This design was run with modified .lib files in place of the original ASAP7 PDK's. Gate delays, capacitances and power were changed (see the excerpt below), so these are not the results of the original ASAP7. The PDK's .lef, .gds and wire RC files are unchanged.

File: src/rtl/mem_access_stage.sv
// MEM stage: issues loads/stores to a variable-latency data memory over req/ready,
// extends load data, selects the writeback value and stalls the pipe while waiting.
module mem_access_stage #(
    parameter int unsigned TIMEOUT_CYCLES = 16,
    parameter logic [31:0] NOP_INST       = 32'h00000013
) (
    input  logic        clk,
    input  logic        reset,
    input  logic        ex_valid,
    input  logic [31:0] inst_ex_mem,
    input  logic [31:0] alu_result,
    input  logic [31:0] store_data,
    input  logic [4:0]  rd_addr,
    input  logic        rd_we,
    input  logic        mem_read,
    input  logic        mem_write,
    input  logic [2:0]  funct3,
    output logic        dmem_req,
    output logic        dmem_we,
    output logic [31:0] dmem_addr,
    output logic [31:0] dmem_wdata,
    output logic [3:0]  dmem_be,
    input  logic [31:0] dmem_rdata,
    input  logic        dmem_ready,
    output logic [31:0] mem_data_mem,
    output logic [4:0]  mem_addr_mem,
    output logic        mem_we_mem,
    output logic [31:0] inst_mem_wb,
    output logic        mem_stall,
    output logic        mem_fault
);

    localparam int unsigned       CNT_W     = $clog2(TIMEOUT_CYCLES + 1);
    localparam logic [CNT_W-1:0]  CNT_LIMIT = CNT_W'(TIMEOUT_CYCLES);

    typedef enum logic {IDLE, WAIT} state_t;

    state_t           state_q, state_d;
    logic [CNT_W-1:0] cnt_q, cnt_d;
    logic [31:0]      addr_q, wdata_q;
    logic [3:0]       be_q;
    logic             we_q;
    logic [2:0]       f3_q;
    logic [1:0]       off_q;
    logic             latch_en;

    logic             is_store, is_load, f3_legal, misaligned, req_ok;
    logic [3:0]       be_c;
    logic [31:0]      wdata_c;

    function automatic logic [31:0] load_ext(input logic [31:0] rdata,
                                             input logic [2:0]  f3,
                                             input logic [1:0]  off);
        logic [31:0] s;
        s = rdata >> {off, 3'b000};
        case (f3)
            3'b000:  return {{24{s[7]}}, s[7:0]};
            3'b001:  return {{16{s[15]}}, s[15:0]};
            3'b100:  return {24'd0, s[7:0]};
            3'b101:  return {16'd0, s[15:0]};
            default: return rdata;
        endcase
    endfunction

    always_comb begin
        is_store = ex_valid & mem_write;
        is_load  = ex_valid & mem_read & ~mem_write;
        if (is_store) f3_legal = ~funct3[2] & (funct3[1:0] != 2'b11);
        else          f3_legal = funct3 inside {3'b000, 3'b001, 3'b010, 3'b100, 3'b101};
        case (funct3[1:0])
            2'b01:   misaligned = alu_result[0];
            2'b10:   misaligned = |alu_result[1:0];
            default: misaligned = 1'b0;
        endcase
        req_ok = (is_store | is_load) & f3_legal & ~misaligned;
        case (funct3[1:0])
            2'b00: begin
                be_c    = 4'b0001 << alu_result[1:0];
                wdata_c = {4{store_data[7:0]}};
            end
            2'b01: begin
                be_c    = 4'b0011 << alu_result[1:0];
                wdata_c = {2{store_data[15:0]}};
            end
            default: begin
                be_c    = 4'b1111;
                wdata_c = store_data;
            end
        endcase
    end

    always_comb begin
        state_d      = state_q;
        cnt_d        = cnt_q;
        latch_en     = 1'b0;
        dmem_req     = 1'b0;
        dmem_we      = 1'b0;
        dmem_addr    = '0;
        dmem_wdata   = '0;
        dmem_be      = '0;
        mem_data_mem = '0;
        mem_addr_mem = '0;
        mem_we_mem   = 1'b0;
        inst_mem_wb  = NOP_INST;
        mem_stall    = 1'b0;
        mem_fault    = 1'b0;
        case (state_q)
            IDLE: begin
                if (ex_valid) begin
                    if (is_store | is_load) begin
                        if (!req_ok) begin
                            mem_fault = 1'b1;
                        end else begin
                            dmem_req   = 1'b1;
                            dmem_we    = is_store;
                            dmem_addr  = {alu_result[31:2], 2'b00};
                            dmem_wdata = wdata_c;
                            dmem_be    = be_c;
                            latch_en   = 1'b1;
                            if (dmem_ready) begin
                                mem_addr_mem = rd_addr;
                                inst_mem_wb  = inst_ex_mem;
                                if (is_load) begin
                                    mem_data_mem = load_ext(dmem_rdata, funct3, alu_result[1:0]);
                                    mem_we_mem   = rd_we;
                                end
                            end else begin
                                mem_stall = 1'b1;
                                state_d   = WAIT;
                                cnt_d     = CNT_W'(1);
                            end
                        end
                    end else begin
                        mem_data_mem = alu_result;
                        mem_addr_mem = rd_addr;
                        mem_we_mem   = rd_we;
                        inst_mem_wb  = inst_ex_mem;
                    end
                end
            end
            WAIT: begin
                // Request held from the latches so the memory sees a stable access
                dmem_req   = 1'b1;
                dmem_we    = we_q;
                dmem_addr  = addr_q;
                dmem_wdata = wdata_q;
                dmem_be    = be_q;
                if (dmem_ready) begin
                    mem_addr_mem = rd_addr;
                    inst_mem_wb  = inst_ex_mem;
                    if (!we_q) begin
                        mem_data_mem = load_ext(dmem_rdata, f3_q, off_q);
                        mem_we_mem   = rd_we;
                    end
                    state_d = IDLE;
                    cnt_d   = '0;
                end else if (cnt_q == CNT_LIMIT) begin
                    mem_fault = 1'b1;
                    state_d   = IDLE;
                    cnt_d     = '0;
                end else begin
                    mem_stall = 1'b1;
                    cnt_d     = cnt_q + CNT_W'(1);
                end
            end
            default: state_d = IDLE;
        endcase
        if (!reset) begin
            dmem_req     = 1'b0;
            dmem_we      = 1'b0;
            dmem_addr    = '0;
            dmem_wdata   = '0;
            dmem_be      = '0;
            mem_data_mem = '0;
            mem_addr_mem = '0;
            mem_we_mem   = 1'b0;
            inst_mem_wb  = '0;
            mem_stall    = 1'b0;
            mem_fault    = 1'b0;
        end
    end

    always_ff @(posedge clk or negedge reset) begin
        if (!reset) begin
            state_q <= IDLE;
            cnt_q   <= '0;
            addr_q  <= '0;
            wdata_q <= '0;
            be_q    <= '0;
            we_q    <= 1'b0;
            f3_q    <= '0;
            off_q   <= '0;
        end else begin
            state_q <= state_d;
            cnt_q   <= cnt_d;
            if (latch_en) begin
                addr_q  <= {alu_result[31:2], 2'b00};
                wdata_q <= wdata_c;
                be_q    <= be_c;
                we_q    <= is_store;
                f3_q    <= funct3;
                off_q   <= alu_result[1:0];
            end
        end
    end

endmodule

File: config.mk
export PLATFORM = asap7
export DESIGN_NAME = mem_access_stage
export DESIGN_NICKNAME = d
export VERILOG_FILES = /design/src/rtl/mem_access_stage.sv
export SDC_FILE = /design/constraint.sdc
export NUM_CORES = 1
export LEC_CHECK = 0
export BC_NLDM_LIB_FILES = /design/modified/asap7sc7p5t_AO_RVT_FF_nldm_211120.lib /design/modified/asap7sc7p5t_INVBUF_RVT_FF_nldm_220122.lib /design/modified/asap7sc7p5t_OA_RVT_FF_nldm_211120.lib /design/modified/asap7sc7p5t_SIMPLE_RVT_FF_nldm_211120.lib /design/modified/asap7sc7p5t_SEQ_RVT_FF_nldm_220123.lib
export BUFFER_PORTS_ARGS = -buffer_cell BUFx2_ASAP7_75t_R
export CORE_AREA = 2 2 12.9 21.2
export CORNER = BC
export DETAILED_ROUTE_END_ITERATION = 12
export DIE_AREA = 0 0 14.9 23.2
export PLACE_DENSITY = 0.88
export SYNTH_ARGS = -nofsm -noshare
export SYNTH_HDL_FRONTEND = slang
export SYNTH_SLANG_ARGS = --single-unit
File: constraint.sdc
# times in ps, capacitances in fF
create_clock -name clk -period 450 [get_ports clk]
set_input_delay 67.5 -clock clk [delete_from_list [all_inputs] [get_ports clk]]
set_output_delay 67.5 -clock clk [all_outputs]
set_load 2 [all_outputs]
File: asap7_excerpts/config.mk
# Excerpt of asap7/config.mk
# A value set with ?= is a default, which the design's own settings replace.
export DONT_USE_CELLS          = *x1p*_ASAP7* *xp*_ASAP7*
export DONT_USE_CELLS          += SDF* ICG*
export IO_PLACER_H             ?= M4
export IO_PLACER_V             ?= M5
export PLACE_DENSITY ?= 0.60
export MIN_ROUTING_LAYER       ?= M2
export MIN_CLK_ROUTING_LAYER   ?= M4
export MAX_ROUTING_LAYER       ?= M7
File: asap7_excerpts/tech.lef
# Excerpt of asap7/lef/asap7_tech_1x_201209.lef
LAYER M2
  TYPE ROUTING ;
  DIRECTION HORIZONTAL ;
  WIDTH 0.018 ;
  PITCH 0.045 0.036 ;
END M2
LAYER M3
  TYPE ROUTING ;
  DIRECTION VERTICAL ;
  PITCH 0.036 ;
  WIDTH 0.018 ;
END M3
LAYER M4
  TYPE ROUTING ;
  DIRECTION HORIZONTAL ;
  PITCH 0.048 ;
  WIDTH 0.024 ;
END M4
LAYER M5
  TYPE ROUTING ;
  DIRECTION VERTICAL ;
  PITCH 0.048 ;
  WIDTH 0.024 ;
END M5
LAYER M6
  TYPE ROUTING ;
  DIRECTION HORIZONTAL ;
  PITCH 0.064 ;
  WIDTH 0.032 ;
END M6
LAYER M7
  TYPE ROUTING ;
  DIRECTION VERTICAL ;
  PITCH 0.064 ;
  WIDTH 0.032 ;
  TYPE ROUTING ;
  DIRECTION VERTICAL ;
END M7
# Excerpt of asap7/lef/asap7sc7p5t_28_R_1x_220121a.lef
SITE asap7sc7p5t
  CLASS CORE ;
  SIZE 0.054 BY 0.270 ;
END asap7sc7p5t
File: asap7_excerpts/setRC.tcl
# Excerpt of asap7/setRC.tcl
# Resistance in kohm and capacitance in fF, per um of wire. Final timing uses extracted values instead.
set_layer_rc -layer M2 -resistance 4.62311E-02 -capacitance 1.84542E-01
set_layer_rc -layer M3 -resistance 3.63251E-02 -capacitance 1.53955E-01
set_layer_rc -layer M4 -resistance 2.03083E-02 -capacitance 1.89434E-01
set_layer_rc -layer M5 -resistance 1.93005E-02 -capacitance 1.71593E-01
set_layer_rc -layer M6 -resistance 1.18619E-02 -capacitance 1.76146E-01
set_layer_rc -layer M7 -resistance 1.25311E-02 -capacitance 1.47030E-01
set_wire_rc -signal -resistance 3.23151E-02 -capacitance 1.73323E-01
set_wire_rc -clock -resistance 5.13971E-02 -capacitance 1.44549E-01
File: asap7_excerpts/modified/cells.lib
/* modified .lib: these are not the original PDK's values */
/* An excerpt, not the whole library; the values are the modified ones that the flow read. Cells:
   for some kinds of gate, the type with the most instances after synthesis (run 1). Some cells of
   the worst setup path after layout (run 1) are included. Some of that path's arcs have their delay
   table, with only the index points near the path's slews and loads. Of an arc's conditions, only
   those that set its delay on the path are kept. Further tables are examples, with their first few
   index points only. Units and nominal conditions, the same in each file, are given once. Other
   cells, attributes and tables are omitted. */
/* /design/modified/asap7sc7p5t_AO_RVT_FF_nldm_211120.lib (modified) */
library (asap7sc7p5t_AO_RVT_FF_nldm_211120) {
  delay_model : table_lookup;
  capacitive_load_unit (1,ff);
  leakage_power_unit : "1pW";
  time_unit : "1ps";
  voltage_unit : "1V";
  input_threshold_pct_fall : 50;
  input_threshold_pct_rise : 50;
  nom_voltage : 0.77;
  output_threshold_pct_fall : 50;
  output_threshold_pct_rise : 50;
  slew_lower_threshold_pct_fall : 10;
  slew_lower_threshold_pct_rise : 10;
  slew_upper_threshold_pct_fall : 90;
  slew_upper_threshold_pct_rise : 90;
  lu_table_template (delay_template_7x7_x1) {
    variable_1 : input_net_transition;
    variable_2 : total_output_net_capacitance;
  }
  power_lut_template (power_template_7x7_x1) {
    variable_1 : input_transition_time;
    variable_2 : total_output_net_capacitance;
  }
  cell (AO21x1_ASAP7_75t_R) {
    area : 0.08748;
    leakage_power () {
      value : 51.6695;
    }
    pin (Y) {
      direction : output;
      function : "(A1 * A2) + (B)";
      internal_power () {
        related_pin : "B";
        when : "(!A1 * !A2)";
        rise_power (power_template_7x7_x1) {
          index_1 ("5, 10, 20");
          index_2 ("0.72, 1.44");
          values ( \
            "0.142002, 0.148682", \
            "0.135183, 0.140681", \
            "0.131191, 0.136174" \
          );
        }
      }
    }
    pin (A1) {
      direction : input;
      capacitance : 0.700609;
    }
    pin (A2) {
      direction : input;
      capacitance : 0.716615;
    }
    pin (B) {
      direction : input;
      capacitance : 0.716943;
    }
  }
  cell (AO221x2_ASAP7_75t_R) {
    area : 0.16038;
    pin (Y) {
      direction : output;
      function : "(A1 * A2) + (B1 * B2) + (C)";
      timing () {
        related_pin : "B1";
        timing_sense : positive_unate;
        timing_type : combinational;
        when : "(A1 * !A2 * B2 * !C)";
        cell_fall (delay_template_7x7_x1) {
          index_1 ("10, 20");
          index_2 ("1.44, 2.88");
          values ( \
            "40.7476, 45.5487", \
            "45.2155, 50.0167" \
          );
        }
      }
    }
    pin (A1) {
      direction : input;
      capacitance : 0.592057;
    }
    pin (A2) {
      direction : input;
      capacitance : 0.553055;
    }
    pin (B1) {
      direction : input;
      capacitance : 0.644811;
    }
    pin (B2) {
      direction : input;
      capacitance : 0.606958;
    }
    pin (C) {
      direction : input;
      capacitance : 0.603418;
    }
  }
}
/* /design/modified/asap7sc7p5t_INVBUF_RVT_FF_nldm_220122.lib (modified) */
library (asap7sc7p5t_INVBUF_RVT_FF_nldm_211120) {
  lu_table_template (delay_template_7x7_x1) {
    variable_1 : input_net_transition;
    variable_2 : total_output_net_capacitance;
  }
  cell (BUFx2_ASAP7_75t_R) {
    area : 0.0729;
    leakage_power () {
      value : 61.7548;
    }
    pin (Y) {
      direction : output;
      function : "A";
      timing () {
        related_pin : "A";
        timing_sense : positive_unate;
        timing_type : combinational;
        cell_rise (delay_template_7x7_x1) {
          index_1 ("5, 10");
          index_2 ("2.88, 5.76");
          values ( \
            "19.9925, 25.4059", \
            "22.0201, 27.4369" \
          );
        }
        cell_fall (delay_template_7x7_x1) {
          index_1 ("10, 20, 40");
          index_2 ("1.44, 2.88, 5.76");
          values ( \
            "19.8436, 22.7635, 27.7613", \
            "23.9694, 26.9008, 31.9022", \
            "30.2453, 33.3476, 38.5194" \
          );
        }
      }
    }
    pin (A) {
      direction : input;
      capacitance : 0.54819;
    }
  }
  cell (BUFx3_ASAP7_75t_R) {
    area : 0.08748;
    pin (Y) {
      direction : output;
      function : "A";
      timing () {
        related_pin : "A";
        timing_sense : positive_unate;
        timing_type : combinational;
        cell_rise (delay_template_7x7_x1) {
          index_1 ("10, 20, 40, 80");
          index_2 ("11.52, 23.04, 46.08");
          values ( \
            "30.3224, 43.8973, 70.8118", \
            "33.8692, 47.4486, 74.3835", \
            "38.8303, 52.3495, 79.2987", \
            "45.2043, 58.8047, 85.7601" \
          );
        }
      }
    }
    pin (A) {
      direction : input;
      capacitance : 0.658837;
    }
  }
  cell (INVx1_ASAP7_75t_R) {
    area : 0.04374;
    leakage_power () {
      value : 17.9389;
    }
    pin (Y) {
      direction : output;
      function : "!A";
      timing () {
        related_pin : "A";
        timing_sense : negative_unate;
        timing_type : combinational;
        cell_rise (delay_template_7x7_x1) {
          index_1 ("5, 10, 20");
          index_2 ("0.72, 1.44, 2.88");
          values ( \
            "6.79544, 9.37931, 14.439", \
            "8.72925, 11.5796, 16.6164", \
            "11.466, 15.2521, 21.2181" \
          );
        }
      }
    }
    pin (A) {
      direction : input;
      capacitance : 0.704227;
    }
  }
}
/* /design/modified/asap7sc7p5t_OA_RVT_FF_nldm_211120.lib (modified) */
library (asap7sc7p5t_OA_RVT_FF_nldm_211120) {
  lu_table_template (delay_template_7x7_x1) {
    variable_1 : input_net_transition;
    variable_2 : total_output_net_capacitance;
  }
  cell (OA21x2_ASAP7_75t_R) {
    area : 0.10206;
    leakage_power () {
      value : 49.7251;
    }
    pin (Y) {
      direction : output;
      function : "(A1 * B) + (A2 * B)";
      timing () {
        related_pin : "A1";
        timing_sense : positive_unate;
        timing_type : combinational;
        cell_rise (delay_template_7x7_x1) {
          index_1 ("5, 10");
          index_2 ("1.44, 2.88, 5.76");
          values ( \
            "24.1436, 28.0499, 34.7413", \
            "26.3995, 30.3069, 36.993" \
          );
        }
      }
    }
    pin (A1) {
      direction : input;
      capacitance : 0.661642;
    }
    pin (A2) {
      direction : input;
      capacitance : 0.693884;
    }
    pin (B) {
      direction : input;
      capacitance : 0.680863;
    }
  }
}
/* /design/modified/asap7sc7p5t_SIMPLE_RVT_FF_nldm_211120.lib (modified) */
library (asap7sc7p5t_SIMPLE_RVT_FF_nldm_250407) {
  lu_table_template (delay_template_7x7) {
    variable_1 : input_net_transition;
    variable_2 : total_output_net_capacitance;
  }
  power_lut_template (power_template_7x7) {
    variable_1 : input_transition_time;
    variable_2 : total_output_net_capacitance;
  }
  cell (AND2x2_ASAP7_75t_R) {
    area : 0.08748;
    cell_leakage_power : 53.0059;
    leakage_power () {
      value : 53.0059;
    }
    pin (Y) {
      direction : output;
      function : "(A * B)";
      internal_power () {
        related_pin : "B";
        rise_power (power_template_7x7) {
          index_1 ("5, 10");
          index_2 ("1.44, 2.88");
          values ( \
            "0.796914, 0.823526", \
            "0.784864, 0.808125" \
          );
        }
      }
    }
    pin (A) {
      direction : input;
      capacitance : 0.576838;
    }
    pin (B) {
      direction : input;
      capacitance : 0.588551;
    }
  }
  cell (AND3x1_ASAP7_75t_R) {
    area : 0.08748;
    pin (Y) {
      direction : output;
      function : "(A * B * C)";
      timing () {
        related_pin : "A";
        timing_sense : positive_unate;
        timing_type : combinational;
        cell_fall (delay_template_7x7) {
          index_1 ("40, 80");
          index_2 ("11.52, 23.04");
          values ( \
            "48.6515, 78.4897", \
            "53.8345, 83.7571" \
          );
        }
      }
    }
    pin (A) {
      direction : input;
      capacitance : 0.666388;
    }
    pin (B) {
      direction : input;
      capacitance : 0.624696;
    }
    pin (C) {
      direction : input;
      capacitance : 0.658325;
    }
  }
  cell (NAND2x1_ASAP7_75t_R) {
    area : 0.08748;
    cell_leakage_power : 31.3998;
    leakage_power () {
      value : 31.3998;
    }
    pin (Y) {
      direction : output;
      function : "(!A) + (!B)";
      timing () {
        related_pin : "A";
        timing_sense : negative_unate;
        timing_type : combinational;
        cell_rise (delay_template_7x7) {
          index_1 ("5, 10, 20");
          index_2 ("0.72, 1.44, 2.88");
          values ( \
            "11.7875, 14.8309, 20.7469", \
            "14.2788, 17.3405, 23.2967", \
            "18.6873, 22.3302, 28.5213" \
          );
        }
      }
    }
    pin (A) {
      direction : input;
      capacitance : 0.992662;
    }
    pin (B) {
      direction : input;
      capacitance : 0.994106;
    }
  }
  cell (NOR2x1_ASAP7_75t_R) {
    area : 0.08748;
    cell_leakage_power : 25.6888;
    leakage_power () {
      value : 25.6888;
    }
    pin (Y) {
      direction : output;
      function : "(!A * !B)";
      timing () {
        related_pin : "A";
        timing_sense : negative_unate;
        timing_type : combinational;
        cell_fall (delay_template_7x7) {
          index_1 ("40, 80, 160");
          index_2 ("5.76, 11.52");
          values ( \
            "37.1597, 54.078", \
            "48.5484, 69.3397", \
            "63.7524, 91.0996" \
          );
        }
      }
    }
    pin (A) {
      direction : input;
      capacitance : 1.32912;
    }
    pin (B) {
      direction : input;
      capacitance : 1.34711;
    }
  }
  cell (OR2x2_ASAP7_75t_R) {
    area : 0.08748;
    cell_leakage_power : 76.8953;
    leakage_power () {
      value : 76.8953;
    }
    pin (Y) {
      direction : output;
      function : "(A) + (B)";
    }
    pin (A) {
      direction : input;
      capacitance : 0.734872;
    }
    pin (B) {
      direction : input;
      capacitance : 0.732214;
    }
  }
  cell (OR3x1_ASAP7_75t_R) {
    area : 0.08748;
    pin (Y) {
      direction : output;
      function : "(A) + (B) + (C)";
      timing () {
        related_pin : "A";
        timing_sense : positive_unate;
        timing_type : combinational;
        cell_fall (delay_template_7x7) {
          index_1 ("80, 160, 320");
          index_2 ("0.72, 1.44");
          values ( \
            "36.803, 39.7919", \
            "47.9569, 51.1743", \
            "65.8843, 69.3423" \
          );
        }
      }
    }
    pin (A) {
      direction : input;
      capacitance : 0.83673;
    }
    pin (B) {
      direction : input;
      capacitance : 0.784879;
    }
    pin (C) {
      direction : input;
      capacitance : 0.827223;
    }
  }
  cell (TIEHIx1_ASAP7_75t_R) {
    area : 0.04374;
    cell_leakage_power : 0.605392;
    leakage_power () {
      value : 0.605392;
    }
    pin (H) {
      direction : output;
      function : "1";
    }
  }
  cell (XNOR2x2_ASAP7_75t_R) {
    area : 0.16038;
    cell_leakage_power : 86.4444;
    leakage_power () {
      value : 86.4444;
    }
    pin (Y) {
      direction : output;
      function : "(A * B) + (!A * !B)";
      timing () {
        related_pin : "A";
        timing_sense : non_unate;
        timing_type : combinational;
        cell_rise (delay_template_7x7) {
          index_1 ("5, 10");
          index_2 ("1.44, 2.88, 5.76");
          values ( \
            "19.9059, 22.0826, 25.9906", \
            "21.0151, 23.197, 27.101" \
          );
        }
      }
    }
    pin (A) {
      direction : input;
      capacitance : 1.42856;
    }
    pin (B) {
      direction : input;
      capacitance : 1.33893;
    }
  }
}
/* /design/modified/asap7sc7p5t_SEQ_RVT_FF_nldm_220123.lib (modified) */
library (asap7sc7p5t_SEQ_RVT_FF_nldm_220123) {
  lu_table_template (delay_template_7x7) {
    variable_1 : input_net_transition;
    variable_2 : total_output_net_capacitance;
  }
  power_lut_template (passive_power_template_7x1) {
    variable_1 : input_transition_time;
  }
  cell (DFFASRHQNx1_ASAP7_75t_R) {
    area : 0.37908;
    leakage_power () {
      value : 85.802;
    }
    pin (QN) {
      direction : output;
      function : "IQN";
      timing () {
        related_pin : "CLK";
        timing_sense : non_unate;
        timing_type : rising_edge;
        cell_rise (delay_template_7x7) {
          index_1 ("5, 10");
          index_2 ("0.72, 1.44");
          values ( \
            "38.0522, 41.6901", \
            "39.6128, 43.261" \
          );
        }
      }
    }
    pin (CLK) {
      direction : input;
      capacitance : 0.639003;
      internal_power () {
        when : "(!D * !RESETN * !SETN * !QN)";
        rise_power (passive_power_template_7x1) {
          index_1 ("5, 10");
          values ( \
            "0.36795, 0.362626" \
          );
        }
      }
    }
    pin (D) {
      direction : input;
      capacitance : 0.791755;
    }
    pin (RESETN) {
      direction : input;
      capacitance : 1.01969;
    }
    pin (SETN) {
      direction : input;
      capacitance : 1.47886;
    }
    ff (IQN,IQNN) {
      clear : "!SETN";
      clocked_on : "CLK";
      next_state : "!D";
      preset : "!RESETN";
    }
  }
}
Results with the modified .lib:
* Cells and area after synthesis (run 1), for the excerpt's cell types
** Cells by type
- AND2x2 :: number 160, area of all instances 13.997 um2
- AO21x1 :: number 108, area of all instances 9.448 um2
- OA21x2 :: number 91, area of all instances 9.287 um2
- INVx1 :: number 79, area of all instances 3.455 um2
- DFFASRHQNx1 :: number 78, area of all instances 29.568 um2
- BUFx2 :: number 61, area of all instances 4.447 um2
- AND3x1 :: number 55, area of all instances 4.811 um2
- NOR2x1 :: number 49, area of all instances 4.287 um2
- OR2x2 :: number 33, area of all instances 2.887 um2
- OR3x1 :: number 27, area of all instances 2.362 um2
- BUFx3 :: number 17, area of all instances 1.487 um2
- AO221x2 :: number 10, area of all instances 1.604 um2
- NAND2x1 :: number 4, area of all instances 0.350 um2
- XNOR2x2 :: number 1, area of all instances 0.160 um2
- TIEHIx1 :: number 1, area of all instances 0.044 um2
- types not in the excerpt (27) :: number 187, area of all instances 29.802 um2
- all cells :: number 961, area of all instances 117.996 um2

* Cell delays on the worst setup path of the routed design (run 1)
With extracted wires. A load is pins plus wire; the timer also models wire resistance, so a delay can differ from the table's value at that load.
** Start of the path
- Path type :: input-to-output
- Input arrival :: 67.5 ps
** Arc by arc
- BUFx2 :: pins A -> Y, edge in and out rise -> rise, input wire delay 0.2 ps, slew at the input 0.6 ps, output load 5.38 fF, arc delay 22.2 ps
- BUFx3 :: pins A -> Y, edge in and out rise -> rise, input wire delay 1.5 ps, slew at the input 26.6 ps, output load 28.55 fF, arc delay 52.5 ps
- NOR2x1 :: pins A -> Y, edge in and out rise -> fall, input wire delay 5.8 ps, slew at the input 87.0 ps, output load 7.45 fF, arc delay 55.5 ps
- AND3x1 :: pins A -> Y, edge in and out fall -> fall, input wire delay 0.5 ps, slew at the input 72.8 ps, output load 16.37 fF, arc delay 63.2 ps
- OR3x1 :: pins A -> Y, edge in and out fall -> fall, input wire delay 4.3 ps, slew at the input 100.9 ps, output load 0.89 fF, arc delay 40.4 ps
- AO221x2 :: pins B1 -> Y, edge in and out fall -> fall, input wire delay 0.1 ps, slew at the input 12.5 ps, output load 0.57 fF, arc delay 39.0 ps
- BUFx2 :: pins A -> Y, edge in and out fall -> fall, input wire delay 0.0 ps, slew at the input 14.8 ps, output load 2.76 fF, arc delay 24.2 ps
** At the end point
- Data arrival time :: 377.4 ps
- Required time :: 382.5 ps
- Setup slack :: 5.1 ps

Results with the modified .lib:
==> results of run 1 <==
[power by group]
group | switching [mW] | internal (mW) | leakage (nW)
logic | 0.264 | 0.299 | 43.9
registers | 0.0537 | 0.347 | 4.05
clock network | 0.111 | 0.166 | 1.51
total | 0.429 | 0.812 | 49.5
[through the flow]
stage	setup TNS (ps)	hold WS, ps	power [mW]	worst slack, ps
6_report	0	11.93	1.241	5.077
2_1_floorplan	0	47.64	0.8730	97.01
5_1_grt	-0.3051	10.12	1.270	-0.3051
4_1_cts	0	13.84	1.237	7.941
3_3_place_gp	0	49.95	0.9539	14.40
3_5_place_dp	0	50.42	0.9615	7.967
[how the worst max path moves through the flow]
stage / start / to / slack, ps / cells past startpoint
2_1_floorplan: ex_valid / mem_data_mem[14] / 97 / 7
3_3_place_gp: funct3[1] / mem_data_mem[14] / 14 / 7
3_5_place_dp: funct3[1] / mem_data_mem[13] / 8 / 7
4_1_cts: funct3[1] / mem_data_mem[13] / 8 / 7
5_1_grt: funct3[1] / mem_data_mem[26] / -0.3 / 7
6_report: funct3[1] / mem_data_mem[26] / 5 / 7
[critical path: stages]
cell     delay (ps)
BUFx2            22
BUFx3            52
NOR2x1           55
AND3x1           63
OR3x1            40
AO221x2          39
BUFx2            24
[what timing repair did]
action	4_1_cts	5_1_grt
cloned	1	0
endpoints found under the hold margin	0	0
resized for setup	1	1
setup endpoints to repair	24	3
pin swaps	1	1
[state kept, by name (all words and copies together) (netlist names)]
register  cells
addr_q       30
be_q          4
cnt_q         5
f3_q          3
off_q         2
state_q       1
wdata_q      32
we_q          1
[layout by cell type, fill, tap and decap left out, types with 3 or more instances in the layout]
| cell type | netlist | final |
|---|---|---|
| BUFx2 | 61 | 281 |
| AND2x2 | 160 | 160 |
| AO21x1 | 108 | 108 |
| OA21x2 | 91 | 91 |
| INVx1 | 79 | 79 |
| DFFASRHQNx1 | 78 | 78 |
| TIEHIx1 | 1 | 78 |
| AND3x1 | 55 | 54 |
| NOR2x1 | 49 | 49 |
| OR2x2 | 33 | 33 |
| OA31x2 | 33 | 33 |
| AO22x1 | 29 | 29 |
| OR3x1 | 27 | 26 |
| OA211x2 | 22 | 22 |
| BUFx3 | 17 | 21 |
| OA221x2 | 14 | 14 |
| AO221x1 | 13 | 13 |
| AO211x2 | 12 | 12 |
| AO221x2 | 10 | 10 |
| AO32x1 | 9 | 9 |
| BUFx4 | 0 | 9 |
| BUFx6f | 13 | 7 |
| AND5x1 | 4 | 4 |
| NAND2x1 | 4 | 4 |
| INVx3 | 2 | 4 |
| AO21x2 | 3 | 3 |
| AOI21x1 | 3 | 3 |
| AOI22x1 | 3 | 3 |
| OAI21x1 | 3 | 3 |
| AND4x2 | 2 | 3 |
| AND5x2 | 2 | 3 |
| BUFx24 | 0 | 3 |
[layer usage]
| metal | vias to the layer above | global-route usage (%) |
|---|---|---|
| M1 | 3888 | - |
| M2 | 5557 | 23.50 |
| M3 | 934 | 26.02 |
| M4 | 196 | 3.892 |
| M5 | 4 | 5.834 |
| M6 | 4 | 0 |
| M7 | - | 0.2940 |
[cell type report]
| type | count | area [sq um] | share of cell area (%) |
|---|---|---|---|
| clock buffers | 12 | 2.231 | 1.565 |
| inverters | 84 | 3.805 | 2.670 |
| multi-input cells | 699 | 75.76 | 53.15 |
| repair buffers | 310 | 23.46 | 16.46 |
| tie cells | 80 | 3.499 | 2.455 |
| flip-flops and latches | 78 | 29.57 | 20.74 |
| clock inverters | 2 | 0.1458 | 0.1023 |
| well taps | 140 | 4.082 | 2.864 |
[cell families (layout without fill, tap and decap cells)]
kind of cell           Yosys count  in the layout  share of synthesized area, %
AND/OR/NAND/NOR                342            343                         25.92
AO/OA/AOI/OAI                  355            355                         37.86
other                            2             80                       0.07414
buffers and inverters          183            408                         10.95
flip-flops                      78             78                         25.06
XOR/XNOR                         1              1                        0.1359
==> summary.txt, run 1 <==
status: completed
Worst EP arrival: 377 ps
Core Util, Final: 69.84%
Placed Cells: 1390
crit path kind: input pin to output pin
first drt pass iteration count: 4
maxcap violations: 0
diodes inserted: 0
synthesis-to-layout area growth: 20.81%
Routed WL: 3671 um
Root Buffer: BUFx4
register-to-register setup slack: 128 ps
die area: 345.7 sq um
reg-to-reg startpoint: state_q
Worst-Skew Late Latency: 66 ps
pwr dens: 8707 nW/um^2
Peak supply drop: 0.006653 V
Tot GR Track Use: 12.23%
Slew @ Worst Pin: 173.8 ps
clock-pin slew on the worst setup and hold paths: 28 ps
vias in the first global route: 9426
row cnt: 70
skew final: 3.339 ps
CP Max Fanout: 32
Routed wire per std cell: 2.613 um
Worst R2R Path Depth: 6
worst hold path class: input pin to asynchronous set/reset pin
CTS tree: done
detailed-route via count: 10580
largest net degree at the start of global routing: 76
Area contributors post-synth: DFFASRHQNx1 25%, AND2x2 12%, AO21x1 8.0%
die width: 14.90 um
drt via density: 7.532
gpl congestion: 0.5963
global-route wire length before repair: 5411 um
clock sink count: 78
Filler Cells Inserted: 1130
synth unique cells: 42
Residual DRC: 0
Detail Placement HPWL: 2936 um
top_reg_cell synth: DFFASRHQNx1
Final Non-Filler Cells: 1405
H-tree Lvls: 3
hold-fix buffers at CTS: 0
dominant cell type by area after synthesis: DFFASRHQNx1
Synth async-reset ratio: 100.0%
M3 WL post-DR: 1844 um
grt total ovfl: 0
number of CTS-inserted buffers: 9
die height: 23.20 um
final-report hold violation count: 0
Clock Path Buffers: 2
IO buf count: 282
final max-slew violation count: 0
Static Leak: 49.50 nW
post-layout min period: 444.9 ps
count leader, synth: AND2x2
worst path required time: 383 ps
Yosys reg bits: 78
wire length on M4: 454 um
nets: 1405
Post-Synthesis Cells: 961
Synthesis Warnings: 1
top post-synthesis cells by count: 160 x AND2x2, 108 x AO21x1, 91 x OA21x2
Syn Area/Cell: 0.1228 sq um
Seq/Total Area, Yosys: 25.06%
worst r2r dst: be_q[3]
DR top layer: M7
startpoint types: input pin
post-synth top area share: 25.06%
worst relative slew slack: 45.68%
Initial Util: 57.81%
Detail Route Antenna Nets: 0
share of layout cells above drive strength 1: 56.68%
IO Pins: 285
fin crit share: 98.87%
core footprint: 204.1 sq um
fmax: 2248 MHz
Setup crit end kind: output pin
wl on M2: 1080 um
Placed Area: 139.9 sq um
final setup vio count: 0
cell area after layout: 142.5 sq um
DR iter-0 viols: 384
Setup Fix Bufs, Post-CTS: 0
Syn Std Cell Area: 118.0 sq um
(Power assumes the default switching activity.)
==> inputs of run 2 (changes only) <==
Settings changed: RECOVER_POWER from default to 25.
Results with the modified .lib:
==> run 2 against run 1 <==
Critical path depth is the same. Worst setup slack gained 1.4 ps. Flip-flop and latch count is the same. Clock power is essentially flat. Critical path type unchanged. Largest power group unchanged.
==> summary.txt, run 2 (same netlist as run 1, synthesis figures left out) <==
status: completed
largest net degree at the start of global routing: 76
Setup crit end kind: output pin
Flop pwr share: 32.3%
maxcap violations: 0
grt total ovfl: 0
synthesis-to-layout area growth: 20.76%
Comb power frac: 45.4%
Slew @ Worst Pin: 194.7 ps
clock network fraction of design power: 22.3%
worst hold path class: input pin to register
CP Max Fanout: 32
H-tree Lvls: 3
commonest cells after routing, fill and taps aside: 283 x BUFx2, 160 x AND2x2, 108 x AO21x1
worst path required time: 383 ps
commonest non-fill, non-tap cell in the layout: BUFx2
DR iter-0 viols: 351
Critical-path top delay cell: AND3x1
worst path cell trace: BUFx2 -> BUFx3 -> NOR2x1 -> AND3x1 -> OR3x1 -> AO221x2 -> BUFx2
vias in the first global route: 9426
global-route wire length before repair: 5411 um
final-report hold violation count: 0
Initial Util: 57.81%
IO Pins: 285
register-to-register setup slack: 118 ps
final setup vio count: 0
max FFs per register: 32
hold path startpoint: funct3[2]
crit path kind: input pin to output pin
first drt pass iteration count: 4
wire length on M4: 460 um
Residual DRC: 0
Tot GR Track Use: 12.23%
number of CTS-inserted buffers: 9
worst relative slew slack: 39.14%
most flop-heavy register: wdata_q
Detail Route Antenna Nets: 0
sw power: 0.4294 mW
final max-slew violation count: 0
drt via density: 7.575
gpl congestion: 0.5963
IO buf count: 282
clock sink count: 78
Top Registers: wdata_q (32), addr_q (30), cnt_q (5)
share of layout cells above drive strength 1: 56.68%
M3 WL post-DR: 1838 um
Detail Placement HPWL: 2936 um
Static Leak: 49.45 nW
Root Buffer: BUFx4
hold_ws: 34.28 ps
max incr delay on CP: 63 ps
skew final: 3.678 ps
hold path depth: 2
Worst-Skew Late Latency: 66 ps
Clock Path Buffers: 2
Worst R2R Path Depth: 6
clock-pin slew on the worst setup and hold paths: 28 ps
DR top layer: M7
wl on M2: 1079 um
diodes inserted: 0
detailed-route via count: 10640
Routed WL: 3675 um
Setup TNS: 0 ps
nets: 1405
die width: 14.90 um
worst r2r dst: be_q[3]
post-layout min period: 443.6 ps
die area: 345.7 sq um
Peak supply drop: 0.006657 V
reg-to-reg startpoint: state_q
Buf+Inv Stages, Crit Path: 3
crit-path most repeated cell: BUFx2
fin crit share: 98.57%
hold-fix buffers at CTS: 0
fmax: 2255 MHz
core footprint: 204.1 sq um
pwr dens: 8715 nW/um^2
startpoint types: input pin
Worst EP arrival: 376 ps
CP top delay family: simple AND/OR/NAND/NOR gates
Routed wire per std cell: 2.616 um
Hold EP: f3_q[2]
die height: 23.20 um
row cnt: 70
switching portion of total power: 34.58%
Filler Cells Inserted: 1129
Internal: 0.8124 mW
CTS tree: done
-- run 2: how the worst max path moves through the flow --
stage	slack (ps)	endpoint	from	cells after the start
6_report	6	mem_data_mem[26]	funct3[1]	7
2_1_floorplan	97	mem_data_mem[14]	ex_valid	7
3_5_place_dp	8	mem_data_mem[13]	funct3[1]	7
5_1_grt	-0.3	mem_data_mem[26]	funct3[1]	7
3_3_place_gp	14	mem_data_mem[14]	funct3[1]	7
4_1_cts	8	mem_data_mem[13]	funct3[1]	7
-- run 2: metal layers --
layer | GRT usage (%) | up-vias
M7 | 0.2940 | -
M3 | 26.02 | 959
M4 | 3.892 | 210
M5 | 5.834 | 2
M2 | 23.50 | 5582
M6 | 0 | 2
M1 | - | 3888
-- run 2: per-stage QoR --
step	area (sq um)	worst slack (ps)	utilization [%]	std cells	total power [mW]
6_report	142.5	6.450	69.81	1405	1.242
5_1_grt	142.5	-0.3114	69.81	1405	1.270
4_1_cts	142.5	7.941	69.83	1405	1.237
3_5_place_dp	139.9	7.967	68.52	1390	0.9615
3_3_place_gp	139.9	14.40	68.52	1390	0.9539
2_1_floorplan	121.4	97.01	-	1039	0.8730
-- run 2: power groups by stage --
stage / Clock [mW] / Combinational [mW] / Sequential (mW)
detailed placement: 0 / 0.554 / 0.408
global placement: 0 / 0.548 / 0.406
global route: 0.284 / 0.581 / 0.405
floorplan: 0 / 0.477 / 0.396
finish: 0.277 / 0.564 / 0.401
CTS: 0.277 / 0.559 / 0.400
-- run 2: cell type report --
type	count	area [sq um]	area share, %
Sequential cell	78	29.57	20.75
Inverter	84	3.805	2.671
Tie cell	80	3.499	2.456
Multi-Input combinational cell	699	75.76	53.17
Clock buffer	12	2.231	1.566
Tap cell	140	4.082	2.865
Clock inverter	2	0.1458	0.1023
Timing Repair Buffer	310	23.40	16.42
-- run 2: timing repair --
action,in CTS,in global routing
resized for setup,1,1
setup buffers,0,0
pin swaps,1,1
endpoints found under the setup margin,24,3
gates cloned,1,0
==> inputs of run 3 (changes only) <==
Settings changed: BUFFER_PORTS_ARGS -buffer_cell BUFx2_ASAP7_75t_R to default, CORE_AREA 2 2 12.9 21.2 to 2.5 2.5 13.4 21.7, DIE_AREA 0 0 14.9 23.2 to 0 0 15.9 24.2, DONT_BUFFER_PORTS from default to 1, PLACE_DENSITY 0.88 to 0.75.
Results with the modified .lib:
==> run 3 against run 2 <==
The run now ends with slew limit unresolved. Count of clock-buffer cells in the layout fell by 2. Clock skew rose by 0.44 ps. Combinational power fell by 16%. Via count fell by 10%. Worst setup slack improved by 10 ps. Critical path depth fell by 1. Largest power group unchanged. Utilization fell by 11 points. Worst hold slack got worse by 28 ps. Die area rose by 11%. First-iteration DRC count rose by 14%. Non-clock buffer count fell by 289. Fmax rose by 2.3%.
==> summary.txt, run 3 (same netlist as run 1, synthesis figures left out) <==
status: finished, violations left
failing checks: slew limit
fmax: 2307 MHz
worst relative slew slack: -38.53%
Static Leak: 37.65 nW
maxcap violations: 0
CP top delay family: compound AO/OA/AOI/OAI gates
row cnt: 70
startpoint types: register
commonest cells after routing, fill and taps aside: 160 x AND2x2, 108 x AO21x1, 91 x OA21x2
CTS tree: done
Slew @ Worst Pin: 443.3 ps
CP Max Fanout: 16
number of CTS-inserted buffers: 9
Residual DRC: 0
fin crit share: 96.34%
IO Pins: 285
clock-pin slew on the worst setup and hold paths: 30 ps
diodes inserted: 0
synthesis-to-layout area growth: 1.891%
H-tree Lvls: 3
Initial Util: 57.52%
gpl congestion: 0.5768
Routed WL: 3844 um
skew final: 4.121 ps
commonest non-fill, non-tap cell in the layout: AND2x2
global-route wire length before repair: 5361 um
Worst EP arrival: 366 ps
Setup TNS: 0 ps
Critical path origin: state_q
Root Buffer: BUFx4
Routed wire per std cell: 3.438 um
cell area after layout: 120.2 sq um
reg-to-reg startpoint: state_q
nets: 1116
M4 usage: 7.862%
Detail Route Antenna Nets: 0
worst path required time: 383 ps
grt total ovfl: 0
drt via density: 8.528
Placed Area: 118.1 sq um
Worst-Skew Late Latency: 66 ps
die width: 15.90 um
hold path startpoint: funct3[2]
Top Registers: wdata_q (32), addr_q (30), cnt_q (5)
Tot GR Track Use: 11.40%
post-layout min period: 433.5 ps
die height: 24.20 um
share of layout cells above drive strength 1: 43.87%
pwr dens: 8940 nW/um^2
worst setup margin: 16.46 ps
final setup vio count: 0
Setup crit end kind: output pin
gr busiest metal: M3
max incr delay on CP: 65 ps
core footprint: 205.1 sq um
worst path cell trace: INVx1 -> AND3x1 -> BUFx3 -> AO32x1 -> AO21x1 -> OA21x2
Post-Place Worst Slack: 59.29 ps
hold_ws: 6.202 ps
Critical-path top delay cell: DFFASRHQNx1
Clock Path Buffers: 2
first drt pass iteration count: 4
DR iter-0 viols: 401
crit path kind: register to output pin
unrepaired setup endpoints after global routing: no
vias in the first global route: 8225
detailed-route via count: 9534
Buf+Inv Stages, Crit Path: 2
die area: 384.8 sq um
Peak supply drop: 0.003560 V
worst hold path class: input pin to register
max FFs per register: 32
clock sink count: 78
final-report hold violation count: 0
Detail Placement HPWL: 2915 um
GRT M3 Usage: 22.82%
largest net degree at the start of global routing: 130
most flop-heavy register: wdata_q
GR Util M2: 18.83%
final max-slew violation count: 72
IO buf count: 0
[run 3: changes by cell type in the layout (fill, tap and decap cells not counted)]
cell / change
AND4x1: +1
BUFx6f: -4
BUFx2: -281
INVx3: +1
BUFx24: -3
BUFx3: -3
INVx5: +2
INVx6: +1
AND4x2: -1
[run 3: layout make-up]
class	instances	area, sq um
multi-input cells	699	75.74
repair buffers	21	1.983
fillers	1147	84.91
inverters	84	3.805
well taps	140	4.082
flip-flops and latches	78	29.57
tie cells	80	3.499
clock buffers	10	1.006
clock inverters	6	0.5395
[run 3: metrics by stage]
step,util (%),total power [mW],instances
after global placement,57.56,0.8622,1097
after global routing,58.61,1.103,1118
after detailed placement,57.56,0.8666,1097
after floorplan,-,0.8730,1039
final,58.61,1.075,1118
after CTS,58.57,1.069,1116
[run 3: final timing paths]
check | endpoint | slack, ps | cells past startpoint
worst max-delay path | mem_data_mem[4] | 16 | 6
worst min-delay path | f3_q[2] | 6 | 1
worst max register to register | addr_q[26] | 150 | 5
worst min register to register | cnt_q[3] | 50 | 1
max in group asynchronous | addr_q[5] | 259 | 1
min in group asynchronous | addr_q[13] | 22 | 1
[run 3: power breakdown]
| group | switching [mW] | internal, mW | total (mW) |
|---|---|---|---|
| registers | 0.0547 | 0.349 | 0.403 |
| logic | 0.226 | 0.251 | 0.476 |
| clock network | 0.119 | 0.0764 | 0.195 |
| total | 0.399 | 0.676 | 1.07 |
[run 3: metal layers]
layer  wire (um)  vias up
M7             0        -
M6             0        0
M5           386        0
M4           674      238
M3          1812      913
M2           970     5071
M1             -     3312
[run 3: timing repair]
action                                  4_1_cts  5_1_grt
setup buffers                                 0        2
hold endpoints to repair                     71        0
pin swaps                                     2        0
endpoints found under the setup margin       24       21
gates cloned                                  1        0
hold buffers                                  2        0
